### src/rtl/seq_pkg.sv
// ============================================================================
// seq_pkg : shared types and widths for the serial "101" pattern generator
// Rev 1.0
// ============================================================================
`default_nettype none

package seq_pkg;

    localparam int MAX_LEN_DEF = 16;
    localparam int LEN_W       = $clog2(MAX_LEN_DEF) + 1;

    typedef enum logic [1:0] {
        IDLE  = 2'd0,
        SHIFT = 2'd1,
        GAP   = 2'd2,
        DONE  = 2'd3
    } gen_state_t;

    typedef enum logic [1:0] {
        S0   = 2'd0,
        S1   = 2'd1,
        S10  = 2'd2,
        S101 = 2'd3
    } trk_state_t;

endpackage

`default_nettype wire

### src/rtl/seq101_tracker.sv
// ============================================================================
// seq101_tracker : overlapping "101" recogniser over the generator's own output
// Rev 1.0
// ============================================================================
`default_nettype none

module seq101_tracker
    import seq_pkg::*;
(
    input  logic clk,
    input  logic rst_n,
    input  logic clr,
    input  logic adv,
    input  logic bit_in,
    output logic hit
);

    trk_state_t state;
    trk_state_t state_nxt;

    always_ff @(posedge clk or negedge rst_n) begin
        if (!rst_n) begin
            state <= S0;
        end else begin
            state <= state_nxt;
        end
    end

    always_comb begin
        state_nxt = state;
        if (clr) begin
            state_nxt = S0;
        end else if (adv) begin
            case (state)
                S0:      state_nxt = bit_in ? S1   : S0;
                S1:      state_nxt = bit_in ? S1   : S10;
                S10:     state_nxt = bit_in ? S101 : S0;
                S101:    state_nxt = bit_in ? S1   : S10;
                default: state_nxt = S0;
            endcase
        end
    end

    // Flags the S101 entry in the same cycle so the counter lands on that edge
    assign hit = adv && !clr && (state == S10) && bit_in;

endmodule

`default_nettype wire

### src/rtl/seq_pattern_gen.sv
// ============================================================================
// seq_pattern_gen : repeats a pattern word MSB-first with idle gaps, and counts
//                   the overlapping "101" occurrences it puts on the line
// Rev 1.0
// ============================================================================
`default_nettype none

module seq_pattern_gen
    import seq_pkg::*;
#(
    parameter int MAX_LEN = MAX_LEN_DEF,   // LEN_W in seq_pkg is derived from MAX_LEN_DEF
    parameter int CNT_W   = 8,
    parameter int HIT_W   = 16
) (
    input  logic               clk,
    input  logic               rst_n,
    input  logic               start,
    input  logic [MAX_LEN-1:0] pat,
    input  logic [LEN_W-1:0]   len,
    input  logic [CNT_W-1:0]   reps,
    input  logic [CNT_W-1:0]   gap,
    output logic               out,
    output logic               out_valid,
    output logic               busy,
    output logic               done,
    output logic [HIT_W-1:0]   exp_hits
);

    gen_state_t         state, state_nxt;
    logic [MAX_LEN-1:0] pat_al, shreg, shreg_nxt, pat_al_c;
    logic [LEN_W-1:0]   len_r, len_c, bit_cnt, bit_nxt;
    logic [CNT_W-1:0]   gap_r, gap_cnt, gap_nxt, rep_cnt, rep_nxt;
    logic               out_nxt, valid_nxt, busy_nxt, done_nxt;
    logic               load, clr, adv, hit;

    // Pattern is left-aligned at load so every bit leaves from the MSB
    assign len_c    = (len > LEN_W'(MAX_LEN)) ? LEN_W'(MAX_LEN) : len;
    assign pat_al_c = pat << (LEN_W'(MAX_LEN) - len_c);

    always_comb begin
        state_nxt = state;
        out_nxt   = 1'b0;
        valid_nxt = 1'b0;
        busy_nxt  = 1'b0;
        done_nxt  = 1'b0;
        shreg_nxt = shreg;
        bit_nxt   = bit_cnt;
        rep_nxt   = rep_cnt;
        gap_nxt   = gap_cnt;
        load      = 1'b0;
        clr       = 1'b0;

        case (state)
            IDLE: begin
                if (start) begin
                    load = 1'b1;
                    clr  = 1'b1;
                    if ((len_c == '0) || (reps == '0)) begin
                        state_nxt = DONE;
                        done_nxt  = 1'b1;
                    end else begin
                        state_nxt = SHIFT;
                        out_nxt   = pat_al_c[MAX_LEN-1];
                        valid_nxt = 1'b1;
                        busy_nxt  = 1'b1;
                        shreg_nxt = pat_al_c << 1;
                        bit_nxt   = len_c - LEN_W'(1);
                        rep_nxt   = reps - CNT_W'(1);
                    end
                end
            end

            SHIFT: begin
                if (bit_cnt != '0) begin
                    out_nxt   = shreg[MAX_LEN-1];
                    valid_nxt = 1'b1;
                    busy_nxt  = 1'b1;
                    shreg_nxt = shreg << 1;
                    bit_nxt   = bit_cnt - LEN_W'(1);
                end else if ((rep_cnt != '0) && (gap_r != '0)) begin
                    state_nxt = GAP;
                    busy_nxt  = 1'b1;
                    gap_nxt   = gap_r - CNT_W'(1);
                end else if (rep_cnt != '0) begin
                    out_nxt   = pat_al[MAX_LEN-1];
                    valid_nxt = 1'b1;
                    busy_nxt  = 1'b1;
                    shreg_nxt = pat_al << 1;
                    bit_nxt   = len_r - LEN_W'(1);
                    rep_nxt   = rep_cnt - CNT_W'(1);
                end else begin
                    state_nxt = DONE;
                    done_nxt  = 1'b1;
                end
            end

            GAP: begin
                busy_nxt = 1'b1;
                if (gap_cnt == '0) begin
                    state_nxt = SHIFT;
                    out_nxt   = pat_al[MAX_LEN-1];
                    valid_nxt = 1'b1;
                    shreg_nxt = pat_al << 1;
                    bit_nxt   = len_r - LEN_W'(1);
                    rep_nxt   = rep_cnt - CNT_W'(1);
                end else begin
                    gap_nxt = gap_cnt - CNT_W'(1);
                end
            end

            DONE: begin
                state_nxt = IDLE;
            end

            default: begin
                state_nxt = IDLE;
            end
        endcase
    end

    always_ff @(posedge clk or negedge rst_n) begin
        if (!rst_n) begin
            state     <= IDLE;
            out       <= 1'b0;
            out_valid <= 1'b0;
            busy      <= 1'b0;
            done      <= 1'b0;
            shreg     <= '0;
            bit_cnt   <= '0;
            rep_cnt   <= '0;
            gap_cnt   <= '0;
            pat_al    <= '0;
            len_r     <= '0;
            gap_r     <= '0;
        end else begin
            state     <= state_nxt;
            out       <= out_nxt;
            out_valid <= valid_nxt;
            busy      <= busy_nxt;
            done      <= done_nxt;
            shreg     <= shreg_nxt;
            bit_cnt   <= bit_nxt;
            rep_cnt   <= rep_nxt;
            gap_cnt   <= gap_nxt;
            if (load) begin
                pat_al <= pat_al_c;
                len_r  <= len_c;
                gap_r  <= gap;
            end
        end
    end

    // Gap cycles drive 0 on the line, so they feed the tracker as zeros
    assign adv = (state == SHIFT) || (state == GAP);

    seq101_tracker u_tracker (
        .clk    (clk),
        .rst_n  (rst_n),
        .clr    (clr),
        .adv    (adv),
        .bit_in (out),
        .hit    (hit)
    );

    always_ff @(posedge clk or negedge rst_n) begin
        if (!rst_n) begin
            exp_hits <= '0;
        end else if (clr) begin
            exp_hits <= '0;
        end else if (hit && (exp_hits != '1)) begin
            exp_hits <= exp_hits + HIT_W'(1);
        end
    end

endmodule

`default_nettype wire
### config.mk
export PLATFORM = asap7
export DESIGN_NAME = seq_pattern_gen
export DESIGN_NICKNAME = d
export VERILOG_FILES = /design/src/rtl/seq_pkg.sv /design/src/rtl/seq101_tracker.sv /design/src/rtl/seq_pattern_gen.sv
export SDC_FILE = /design/constraint.sdc
export NUM_CORES = 1
export LEC_CHECK = 0
export ABC_CLOCK_PERIOD_IN_PS = 770
export BUFFER_PORTS_ARGS = -buffer_cell BUFx2_ASAP7_75t_R
export CAP_MARGIN = 0
export CORE_ASPECT_RATIO = 1.2
export CORE_MARGIN = 1
export CORE_UTILIZATION = 57
export CORNER = WC
export CTS_BUF_LIST = BUFx4_ASAP7_75t_R
export DETAILED_ROUTE_END_ITERATION = 12
export HOLD_SLACK_MARGIN = 8.0
export PLACE_DENSITY = 0.88
export SETUP_SLACK_MARGIN = 20.0
export SYNTH_ARGS = -nofsm -noshare
export SYNTH_HDL_FRONTEND = slang
export SYNTH_SLANG_ARGS = --single-unit
export TNS_END_PERCENT = 30
### constraint.sdc
# times in ps, capacitances in fF
create_clock -name clk -period 770 [get_ports clk]
set_input_delay 38.5 -clock clk [delete_from_list [all_inputs] [get_ports clk]]
set_output_delay 38.5 -clock clk [all_outputs]
set_load 2 [all_outputs]
==> metrics, run 1 <==
Die Height between 15 and 20 um; RSZ-0062 raised after global routing no; H-tree levels 3; M2 WL about 590 um; synth warn 1; WP data arrival approximately 670 ps; Async S/R FF share, synth 1.00; combinational fraction of design power 0.578; syn avg cell area roughly 0.13 um2; Reg2Reg Depth 7; Static Leak 0.936 uW; Slew headroom 0.214; grt peak-use layer M3; # DRC 0; CTS Buf Count 9; CP required approximately 840 ps; Place WS ~180 ps; internal power between 300 and 400 uW; DP Wirelength approximately 1300 um; nets 850; PD cells between 6000 and 7000 nW/um2; hold slack 11.4 ps; Die Wd roughly 13 um; Peak supply drop around 3.2 mV; clk_skew 7.80 ps; synthesis-to-finish area growth 14.0%; Tcrit/Tclk final 0.785; final hold violations 0; clk sink count 89; Synth area leaders DFFASRHQNx1, AO21x1, OA21x2; final WL 1820 um; critical setup path kind flip-flop to flip-flop; first-pass GRT wire length 2980 um; sequential fraction of the synthesis area 0.386; M2 usage 0.231; CP Capture Type flip-flop; synthesized cell area a little under 90 um2; M3 wire length just under 1000 um; hold crit path type input port to async pin; status finished clean; r2r endpoint shreg[9]$_DFFE_PN0P_; share of cells above drive strength 1 0.319; max-cap viol count 0; worst reg2reg setup slack approximately 170 ps; worst-path fanout max 17; M4 Usage GRT 0.0316; CTS max path bufs 2; diode count 0; Most used DFF post-synth DFFASRHQNx1; CTS tree done; GR Util M3 0.239; routed vias 6,981; routed len/inst slightly below 2 um; area share of the largest cell type after synthesis 0.386; Total GRT Usage 0.108; Worst-Skew Late Latency slightly below 100 ps; Startpoint Class flip-flop; Switch Pwr 256 uW; Core ar. about 150 um2; share of power burned in registers 0.329; clock-pin slew on the worst setup and hold paths slightly below 40 ps; Seq cells post-synth 89; cts repair resizes 0; Row Count 49; largest net degree at the start of global routing 43; vias per cell between 7 and 8; router iterations before antenna repair 4; Starting Density 0.588; vias in the first global route roughly 6,400; Clock power frac 0.092; Final Max Slew Viols 0; Synth Instances 655; # setup viols final 0; antenna viol nets, final 0; switch share 0.407; Fillers between 700 and 800; Synth area leader DFFASRHQNx1; slew of the pin with the lowest slew margin about 250 ps; number of port buffers 59; grt ovf 0; minimum clock period around 600 ps; FMAX approximately 1.7 GHz; root buffer cell BUFx4; fin util 0.670; M4 wire length 199 um; Distinct cells, synth 36; Ports 60; reg2reg start rep_cnt[0]$_DFFE_PN0P_; slack of the critical path around 170 ps; setup_tns 0 ps; die footprint between 200 and 250 um2; Overall Power roughly 630 uW; DR iter-0 viols between 200 and 300; GPL Wtd Cong approximately 0.6
==> synthesized netlist by cell type, types with 5 or more instances <==
| library cell | n |
|---|---|
| OA222x2 | 5 |
| AO221x1 | 9 |
| OAI21x1 | 16 |
| OA21x2 | 52 |
| AO22x1 | 5 |
| XNOR2x2 | 11 |
| BUFx2 | 39 |
| AO32x1 | 15 |
| OR4x1 | 12 |
| OAI22x1 | 13 |
| NAND2x1 | 40 |
| OR2x2 | 16 |
| AND4x1 | 13 |
| DFFASRHQNx1 | 89 |
| AND3x1 | 47 |
| AO21x1 | 62 |
| OA211x2 | 16 |
| NOR2x1 | 29 |
| OR3x1 | 31 |
| AOI21x1 | 15 |
| AND2x2 | 31 |
| INVx1 | 58 |
| XOR2x2 | 9 |
==> area by class of cell <==
cell class / instances / area (um2) / area share
clock buffers: 12 / 1.22 / 0.0123
clock inverters: 4 / 0.262 / 0.00264
inverters: 60 / 2.65 / 0.0266
multi-input cells: 464 / 47.8 / 0.480
flip-flops and latches: 89 / 33.7 / 0.339
well taps: 98 / 2.86 / 0.0287
tie cells: 89 / 3.89 / 0.0391
repair buffers: 97 / 7.14 / 0.0717
==> sequential cells by signal (all words and copies together), names as in the netlist <==
register	cells
gap_r	8
out_valid	1
shreg	15
exp_hits	16
rep_cnt	8
state	2
out	1
bit_cnt	5
busy	1
done	1
gap_cnt	8
pat_al	16
len_r	5
u_tracker.state	2
==> placed cells by master, fill, tap and decap left out, types with 16 or more instances in the layout <==
cell type	n
INVx1	58
OAI21x1	16
AO21x1	62
BUFx2	93
TIEHIx1	89
AND2x2	31
NOR2x1	29
OA211x2	16
AND3x1	47
NAND2x1	40
OR3x1	31
OR2x2	16
DFFASRHQNx1	89
OA21x2	52
==> power groups by stage <==
stage          registers [uW]  logic, uW  clock network, uW
6_report                  207        363               58.1
5_1_grt                   210        379               62.0
4_1_cts                   206        360               58.5
3_5_place_dp              208        358                  0
3_3_place_gp              208        350                  0
2_1_floorplan             202        330                  0
==> critical path: stages (launching register included) <==
cell	delay, ps
DFFASRHQNx1	116
AND4x1	57
AND5x1	76
OR4x1	51
AND4x1	108
BUFx3	78
OR2x2	45
OA211x2	36
==> metal layers <==
layer / vias up / share of wire
M6: 0 / 0
M2: 3858 / 0.33
M7: - / 0
M1: 2554 / -
M4: 43 / 0.11
M5: 0 / 0.018
M3: 526 / 0.55
==> metrics by stage <==
step                instance area (um2)  std cells
floorplan                          91.2        743
global placement                   96.1        870
detailed placement                 96.1        870
CTS                                99.6        913
global route                       99.6        913
finish                             99.6        913
==> worst max path at each step <==
stage | start | end | depth (start not counted)
after detailed placement | rep_cnt[0]$_DFFE_PN0P_ | shreg[9]$_DFFE_PN0P_ | 7
after CTS | rep_cnt[0]$_DFFE_PN0P_ | shreg[9]$_DFFE_PN0P_ | 7
after global routing | rep_cnt[0]$_DFFE_PN0P_ | shreg[9]$_DFFE_PN0P_ | 7
after global placement | rep_cnt[0]$_DFFE_PN0P_ | shreg[9]$_DFFE_PN0P_ | 7
after floorplan | state[0]$_DFFE_PN0P_ | exp_hits[15]$_DFFE_PN0P_ | 8
final | rep_cnt[0]$_DFFE_PN0P_ | shreg[9]$_DFFE_PN0P_ | 7
==> timing repair <==
action / in CTS / in global routing
endpoints found under the hold margin: 73 / 0
hold buffers: 27 / 0
setup buffers: 0 / 0
==> cell families (layout without fill, tap and decap cells) <==
family	after synthesis	after routing	share of synthesized area
AND/OR/NAND/NOR	230	230	0.240
flip-flops	89	89	0.386
AO/OA/AOI/OAI	213	213	0.269
XOR/XNOR	21	21	0.0387
buffers and inverters	101	173	0.0656
other	1	89	0.000501
Note: power is estimated with default switching activity, not from simulation.
==> run 2, diff against run 1 <==
--- a/config.mk
+++ b/config.mk
@@ -5,17 +5,17 @@
 export SDC_FILE = /design/constraint.sdc
 export NUM_CORES = 1
 export LEC_CHECK = 0
-export ABC_CLOCK_PERIOD_IN_PS = 770
+export ABC_CLOCK_PERIOD_IN_PS = 535
 export BUFFER_PORTS_ARGS = -buffer_cell BUFx2_ASAP7_75t_R
 export CAP_MARGIN = 0
 export CORE_ASPECT_RATIO = 1.2
 export CORE_MARGIN = 1
-export CORE_UTILIZATION = 57
+export CORE_UTILIZATION = 56
 export CORNER = WC
 export CTS_BUF_LIST = BUFx4_ASAP7_75t_R
 export DETAILED_ROUTE_END_ITERATION = 12
 export HOLD_SLACK_MARGIN = 8.0
-export PLACE_DENSITY = 0.88
+export PLACE_DENSITY = 0.89
 export SETUP_SLACK_MARGIN = 20.0
 export SYNTH_ARGS = -nofsm -noshare
 export SYNTH_HDL_FRONTEND = slang
==> constraint.sdc (replaced) <==
# times in ps, capacitances in fF
create_clock -name clk -period 535 [get_ports clk]
set_input_delay 26.75 -clock clk [delete_from_list [all_inputs] [get_ports clk]]
set_output_delay 26.75 -clock clk [all_outputs]
set_load 2 [all_outputs]
==> metrics, run 2 (synthesis gave the netlist of run 1 again) <==
internal power 582 uW (+57%); largest net degree at the start of global routing 62 (+44%); Die Wd 13.4 um (+0.76%); final hold violations 0 (unchanged); status finished clean; CTS tree done; Largest regs exp_hits: 16 flops, pat_al: 16 flops, shreg: 15 flops; minimum clock period 530 ps (-74.4 ps); Core ar. 153 um2 (+3.0%); max-cap viol count 0 (unchanged); CP Capture Type flip-flop; DR iter-0 viols 159 (-39%); share of power burned in registers 0.296 (-0.033); slew of the pin with the lowest slew margin 247 ps (-4.70 ps); worst-path fanout max 4 (-13); non-filler cells, final 976 (+6.9%); FMAX 1.89 GHz (+14%); Ports 60 (unchanged); placed cell count 905 (+4.0%); Clock power frac 0.085 (-0.007); die footprint 210 um2 (+1.5%); worst reg2reg setup slack 5 ps (-161 ps); Die Height 15.7 um (+0.78%); Overall Power 973 uW (+55%); root buffer cell BUFx4; most frequent cells in the layout BUFx2, DFFASRHQNx1, TIEHIx1; Hold Startpoint gap[4]; # DRC 0 (unchanged); number of port buffers 59 (unchanged); Total GRT Usage 0.110 (+0.00270); hold crit path type input port to flip-flop; clock-pin slew on the worst setup and hold paths 37 ps (about the same); GPL Wtd Cong 0.588 (-2.3%); # setup viols final 0 (unchanged); grt ovf 0 (unchanged); CTS Buf Count 9 (unchanged); router iterations before antenna repair 5 (+1); diode count 0 (unchanged); setup_tns 0 ps (unchanged); Static Leak 1.04 uW (+11%); routed vias 7,136 (+2.2%); first-pass GRT wire length 3070 um (+3.1%); nets 912 (+7.3%); vias in the first global route 6,633 (+4.2%); final WL 1890 um (+4.1%); Row Count 50 (+2.0%); clk_skew 6.80 ps (-0.999 ps); vias per cell 7.31 (-4.4%); CP required 595 ps (-242 ps); Worst-Skew Late Latency 96 ps (about the same); fin util 0.688 (+0.0180); Place WS -15.5 ps (-198 ps); antenna viol nets, final 0 (unchanged); critical setup path kind flip-flop to flip-flop; slack of the critical path 5.09 ps (-161 ps); Peak supply drop 2.93 mV (-8.2%); Final Max Slew Viols 0 (unchanged); Starting Density 0.570 (-0.0172); commonest non-fill, non-tap cell in the layout BUFx2; combinational fraction of design power 0.619 (+0.041); WP data arrival 590 ps (-81 ps); DP Wirelength 1380 um (+5.2%); clk sink count 89 (unchanged); switch share 0.401 (-0.00631); reg2reg start state[0]$_DFFE_PN0P_; RSZ-0062 raised after global routing yes; share of cells above drive strength 1 0.374 (+0.0554); Startpoint Class flip-flop; Tcrit/Tclk final 0.990 (+0.206); Switch Pwr 390 uW (+52%); Slew headroom 0.228 (+0.0147); Fillers 728 (-3.8%); Critical Path Start state[0]$_DFFE_PN0P_; H-tree levels 3 (unchanged); routed len/inst 1.94 um (-2.6%); synthesis-to-finish area growth 20.6%; PD cells 9240 nW/um2 (+46%); CTS max path bufs 2 (unchanged)
run 2: power groups by stage:
stage               clock [uW]  combinational [uW]  sequential, uW
floorplan                    0                 476             290
global route              87.2                 628             292
global placement             0                 541             289
finish                    82.7                 603             288
detailed placement           0                 555             291
CTS                       82.6                 573             286
run 2: worst max-delay path, cell delays in order (launching register included):
cell and delay, ps:
DFFASRHQNx1 109, XNOR2x1 46, OR4x1 62, OR5x1 75, AO21x2 51, OR5x1 88, OR2x2 46, AOI21x1 18
run 2: path summary, 6_finish.rpt:
path | to | cells past startpoint
max | exp_hits[15]$_DFFE_PN0P_ | 7
min | gap_r[4]$_DFFE_PN0P_ | 4
max reg2reg | exp_hits[15]$_DFFE_PN0P_ | 7
min reg2reg | pat_al[6]$_DFFE_PN0P_ | 1
max in group asynchronous | exp_hits[12]$_DFFE_PN0P_ | 4
min in group asynchronous | exp_hits[5]$_DFFE_PN0P_ | 3
run 2: metrics by stage:
stage | hold WS [ps] | cell area, um2
after floorplan | -1.50 | 91.3
after global placement | 63.0 | 98.9
after detailed placement | 64.1 | 98.9
after CTS | 9.27 | 103
after global routing | 8.11 | 105
final | 12.6 | 105
run 2: per-layer routing:
| layer | GRT usage | vias up | wire, um |
|---|---|---|---|
| M1 | - | 2679 | - |
| M2 | 0.232 | 3862 | 601 |
| M3 | 0.248 | 536 | 1030 |
| M4 | 0.0278 | 57 | 207 |
| M5 | 0.0265 | 2 | 47 |
| M6 | 0 | 0 | 2 |
| M7 | 0 | - | 0 |
run 2: cell type report:
cell class | count | area [um2] | area share
Timing Repair Buffer | 158 | 12.2 | 0.116
Tie cell | 89 | 3.89 | 0.0370
Multi-Input combinational cell | 465 | 48.4 | 0.460
Clock buffer | 12 | 1.22 | 0.0116
Inverter | 60 | 2.68 | 0.0255
Tap cell | 100 | 2.92 | 0.0277
Clock inverter | 3 | 0.219 | 0.00208
Sequential cell | 89 | 33.7 | 0.320
run 2: timing repair:
action                     in CTS  in global routing
cloned                          1                  1
hold buffers                   26                  7
setup buffers                  11                 10
pin swaps                       7                 15
resized for setup               3                 15
hold endpoints to repair       82                  7
setup endpoints to repair      36                 28
==> run 3, diff against run 2 <==
--- a/config.mk
+++ b/config.mk
@@ -8,15 +8,18 @@
 export ABC_CLOCK_PERIOD_IN_PS = 535
 export BUFFER_PORTS_ARGS = -buffer_cell BUFx2_ASAP7_75t_R
 export CAP_MARGIN = 0
+export CELL_PAD_IN_SITES_DETAIL_PLACEMENT = 1
+export CELL_PAD_IN_SITES_GLOBAL_PLACEMENT = 2
 export CORE_ASPECT_RATIO = 1.2
 export CORE_MARGIN = 1
-export CORE_UTILIZATION = 56
+export CORE_UTILIZATION = 37
 export CORNER = WC
 export CTS_BUF_LIST = BUFx4_ASAP7_75t_R
 export DETAILED_ROUTE_END_ITERATION = 12
 export HOLD_SLACK_MARGIN = 8.0
-export PLACE_DENSITY = 0.89
+export PLACE_DENSITY = 0.88
 export SETUP_SLACK_MARGIN = 20.0
+export SLEW_MARGIN = 15
 export SYNTH_ARGS = -nofsm -noshare
 export SYNTH_HDL_FRONTEND = slang
 export SYNTH_SLANG_ARGS = --single-unit
==> metrics, run 3 (synthesis gave the netlist of run 1 again) <==
final WL 2010 um (+6.3%); Worst-Skew Late Latency 98 ps (+3 ps); CTS max path bufs 2 (unchanged); Tcrit/Tclk final 0.964 (-0.0265); reg2reg start state[1]$_DFFE_PN0P_; WP data arrival 578 ps (-11 ps); Static Leak 1.03 uW (-0.59%); RSZ-0062 raised after global routing yes; Reg2Reg Depth 7 (unchanged); slew of the pin with the lowest slew margin 203 ps (-44.2 ps); Hold Startpoint len[2]; number of port buffers 59 (unchanged); largest net degree at the start of global routing 54 (-13%); Ports 60 (unchanged); DR iter-0 viols 189 (+19%); GPL Wtd Cong 0.563 (-4.4%); FMAX 1.94 GHz (+2.8%); DP Wirelength 1480 um (+7.7%); final hold violations 0 (unchanged); clk sink count 89 (unchanged); nets 912 (unchanged); grt ovf 0 (unchanged); hold crit path type input port to flip-flop; M3 wire length 1030 um (unchanged); routed len/inst 2.01 um (+3.6%); critical setup path kind flip-flop to flip-flop; first-pass GRT wire length 3230 um (+5.3%); M4 wire length 153 um (-26%); # DRC 0 (unchanged); # setup viols final 0 (unchanged); CTS Buf Count 9 (unchanged); r2r endpoint exp_hits[15]$_DFFE_PN0P_; clock-pin slew on the worst setup and hold paths 39 ps (+2 ps); M2 WL 793 um (+32%); PD cells 9110 nW/um2 (-1.4%); Final Max Slew Viols 0 (unchanged); router iterations before antenna repair 4 (-1); worst reg2reg setup slack 19 ps (+14 ps); Starting Density 0.373 (-0.197); Row Count 62 (+24%); status finished clean; CP required 598 ps (+3 ps); Seq. cell area 33.7 um2 (unchanged); non-filler cells, final 1,001 (+2.6%); fin util 0.453 (-0.235); diode count 0 (unchanged); Startpoint Class flip-flop; CTS tree done; Placed Area 100 um2 (+1.4%); Min-Delay Endpoint len_r[2]$_DFFE_PN0P_; routed vias 6,962 (-2.4%); most frequent cells in the layout BUFx2, DFFASRHQNx1, TIEHIx1; Min-Delay Path Depth 4 (unchanged); clk_skew 9.38 ps (+2.58 ps); placed cell count 935 (+3.3%); Total GRT Usage 0.0805 (-0.0300); root buffer cell BUFx4; hold slack 16.5 ps (+3.83 ps); Peak supply drop 2.96 mV (+1.3%); max-cap viol count 0 (unchanged); synthesis-to-finish area growth 21.5%; commonest non-fill, non-tap cell in the layout BUFx2; Slew headroom 0.366 (+0.138); Die Height 18.8 um (+20%); share of cells above drive strength 1 0.373 (-0.00157); vias in the first global route 6,586 (-0.71%); Core ar. 234 um2 (+53%); Design Area, Final 106 um2 (+0.68%); minimum clock period 516 ps (-14.2 ps); Fillers 1,596 (+120%); H-tree levels 3 (unchanged); antenna viol nets, final 0 (unchanged); setup_tns 0 ps (unchanged); worst-path fanout max 3 (-1); Die Wd 16.0 um (+20%); die footprint 302 um2 (+44%); CP Capture Type flip-flop; Multi-input gate area 48.1 um2 (-0.72%); Largest regs exp_hits: 16 flops, pat_al: 16 flops, shreg: 15 flops; vias per cell 6.96 (-4.9%)
-- run 3: repair_timing --
| item | 4_1_cts | 5_1_grt |
|---|---|---|
| setup buffers | 0 | 11 |
| hold buffers | 37 | 1 |
| hold endpoints to repair | 70 | 1 |
| gates cloned | 0 | 1 |
| pin swaps | 8 | 7 |
| setup endpoints to repair | 18 | 31 |
-- run 3: metrics by stage --
step	power, uW	setup slack [ps]
after floorplan	766	-3.22
after global placement	848	11.2
after detailed placement	854	5.77
after CTS	952	9.66
after global routing	1010	10.2
final	966	19.3
-- run 3: area by class of cell --
| cell class | count | share of cell area |
|---|---|---|
| multi-input cells | 464 | 0.453 |
| clock inverters | 6 | 0.00701 |
| clock buffers | 10 | 0.00962 |
| repair buffers | 159 | 0.116 |
| tie cells | 89 | 0.0367 |
| flip-flops and latches | 89 | 0.318 |
| well taps | 124 | 0.0341 |
| inverters | 60 | 0.0252 |
-- run 3: metal layers --
metal | track usage | up-vias | share of wire
M7 | 0 | - | 0
M6 | 0 | 0 | 0
M5 | 0.0167 | 0 | 0.015
M4 | 0.0154 | 32 | 0.076
M3 | 0.168 | 341 | 0.51
M2 | 0.190 | 3912 | 0.39
M1 | - | 2677 | -
-- run 3: where the power goes --
| group | switching [uW] | internal [uW] |
|---|---|---|
| clock | 56.0 | 31.2 |
| sequential | 50.5 | 236 |
| combinational | 281 | 310 |
-- run 3: worst max-delay path by stage --
stage | endpoint | cells after the start | from | slack (ps)
6_report | exp_hits[15]$_DFFE_PN0P_ | 7 | state[1]$_DFFE_PN0P_ | 19
5_1_grt | exp_hits[15]$_DFFE_PN0P_ | 7 | state[1]$_DFFE_PN0P_ | 10
4_1_cts | exp_hits[15]$_DFFE_PN0P_ | 7 | state[1]$_DFFE_PN0P_ | 10
3_5_place_dp | gap_cnt[7]$_DFFE_PN0P_ | 9 | state[1]$_DFFE_PN0P_ | 6
3_3_place_gp | exp_hits[15]$_DFFE_PN0P_ | 7 | state[1]$_DFFE_PN0P_ | 11
2_1_floorplan | exp_hits[15]$_DFFE_PN0P_ | 8 | state[0]$_DFFE_PN0P_ | -3
-- run 3: critical path, cell delays in order, from the launching register on --
cell	delay [ps]
DFFASRHQNx1	115
XNOR2x1	45
OR4x1	59
OR5x1	69
AO21x2	47
OR5x1	84
OR2x2	46
AOI21x1	18
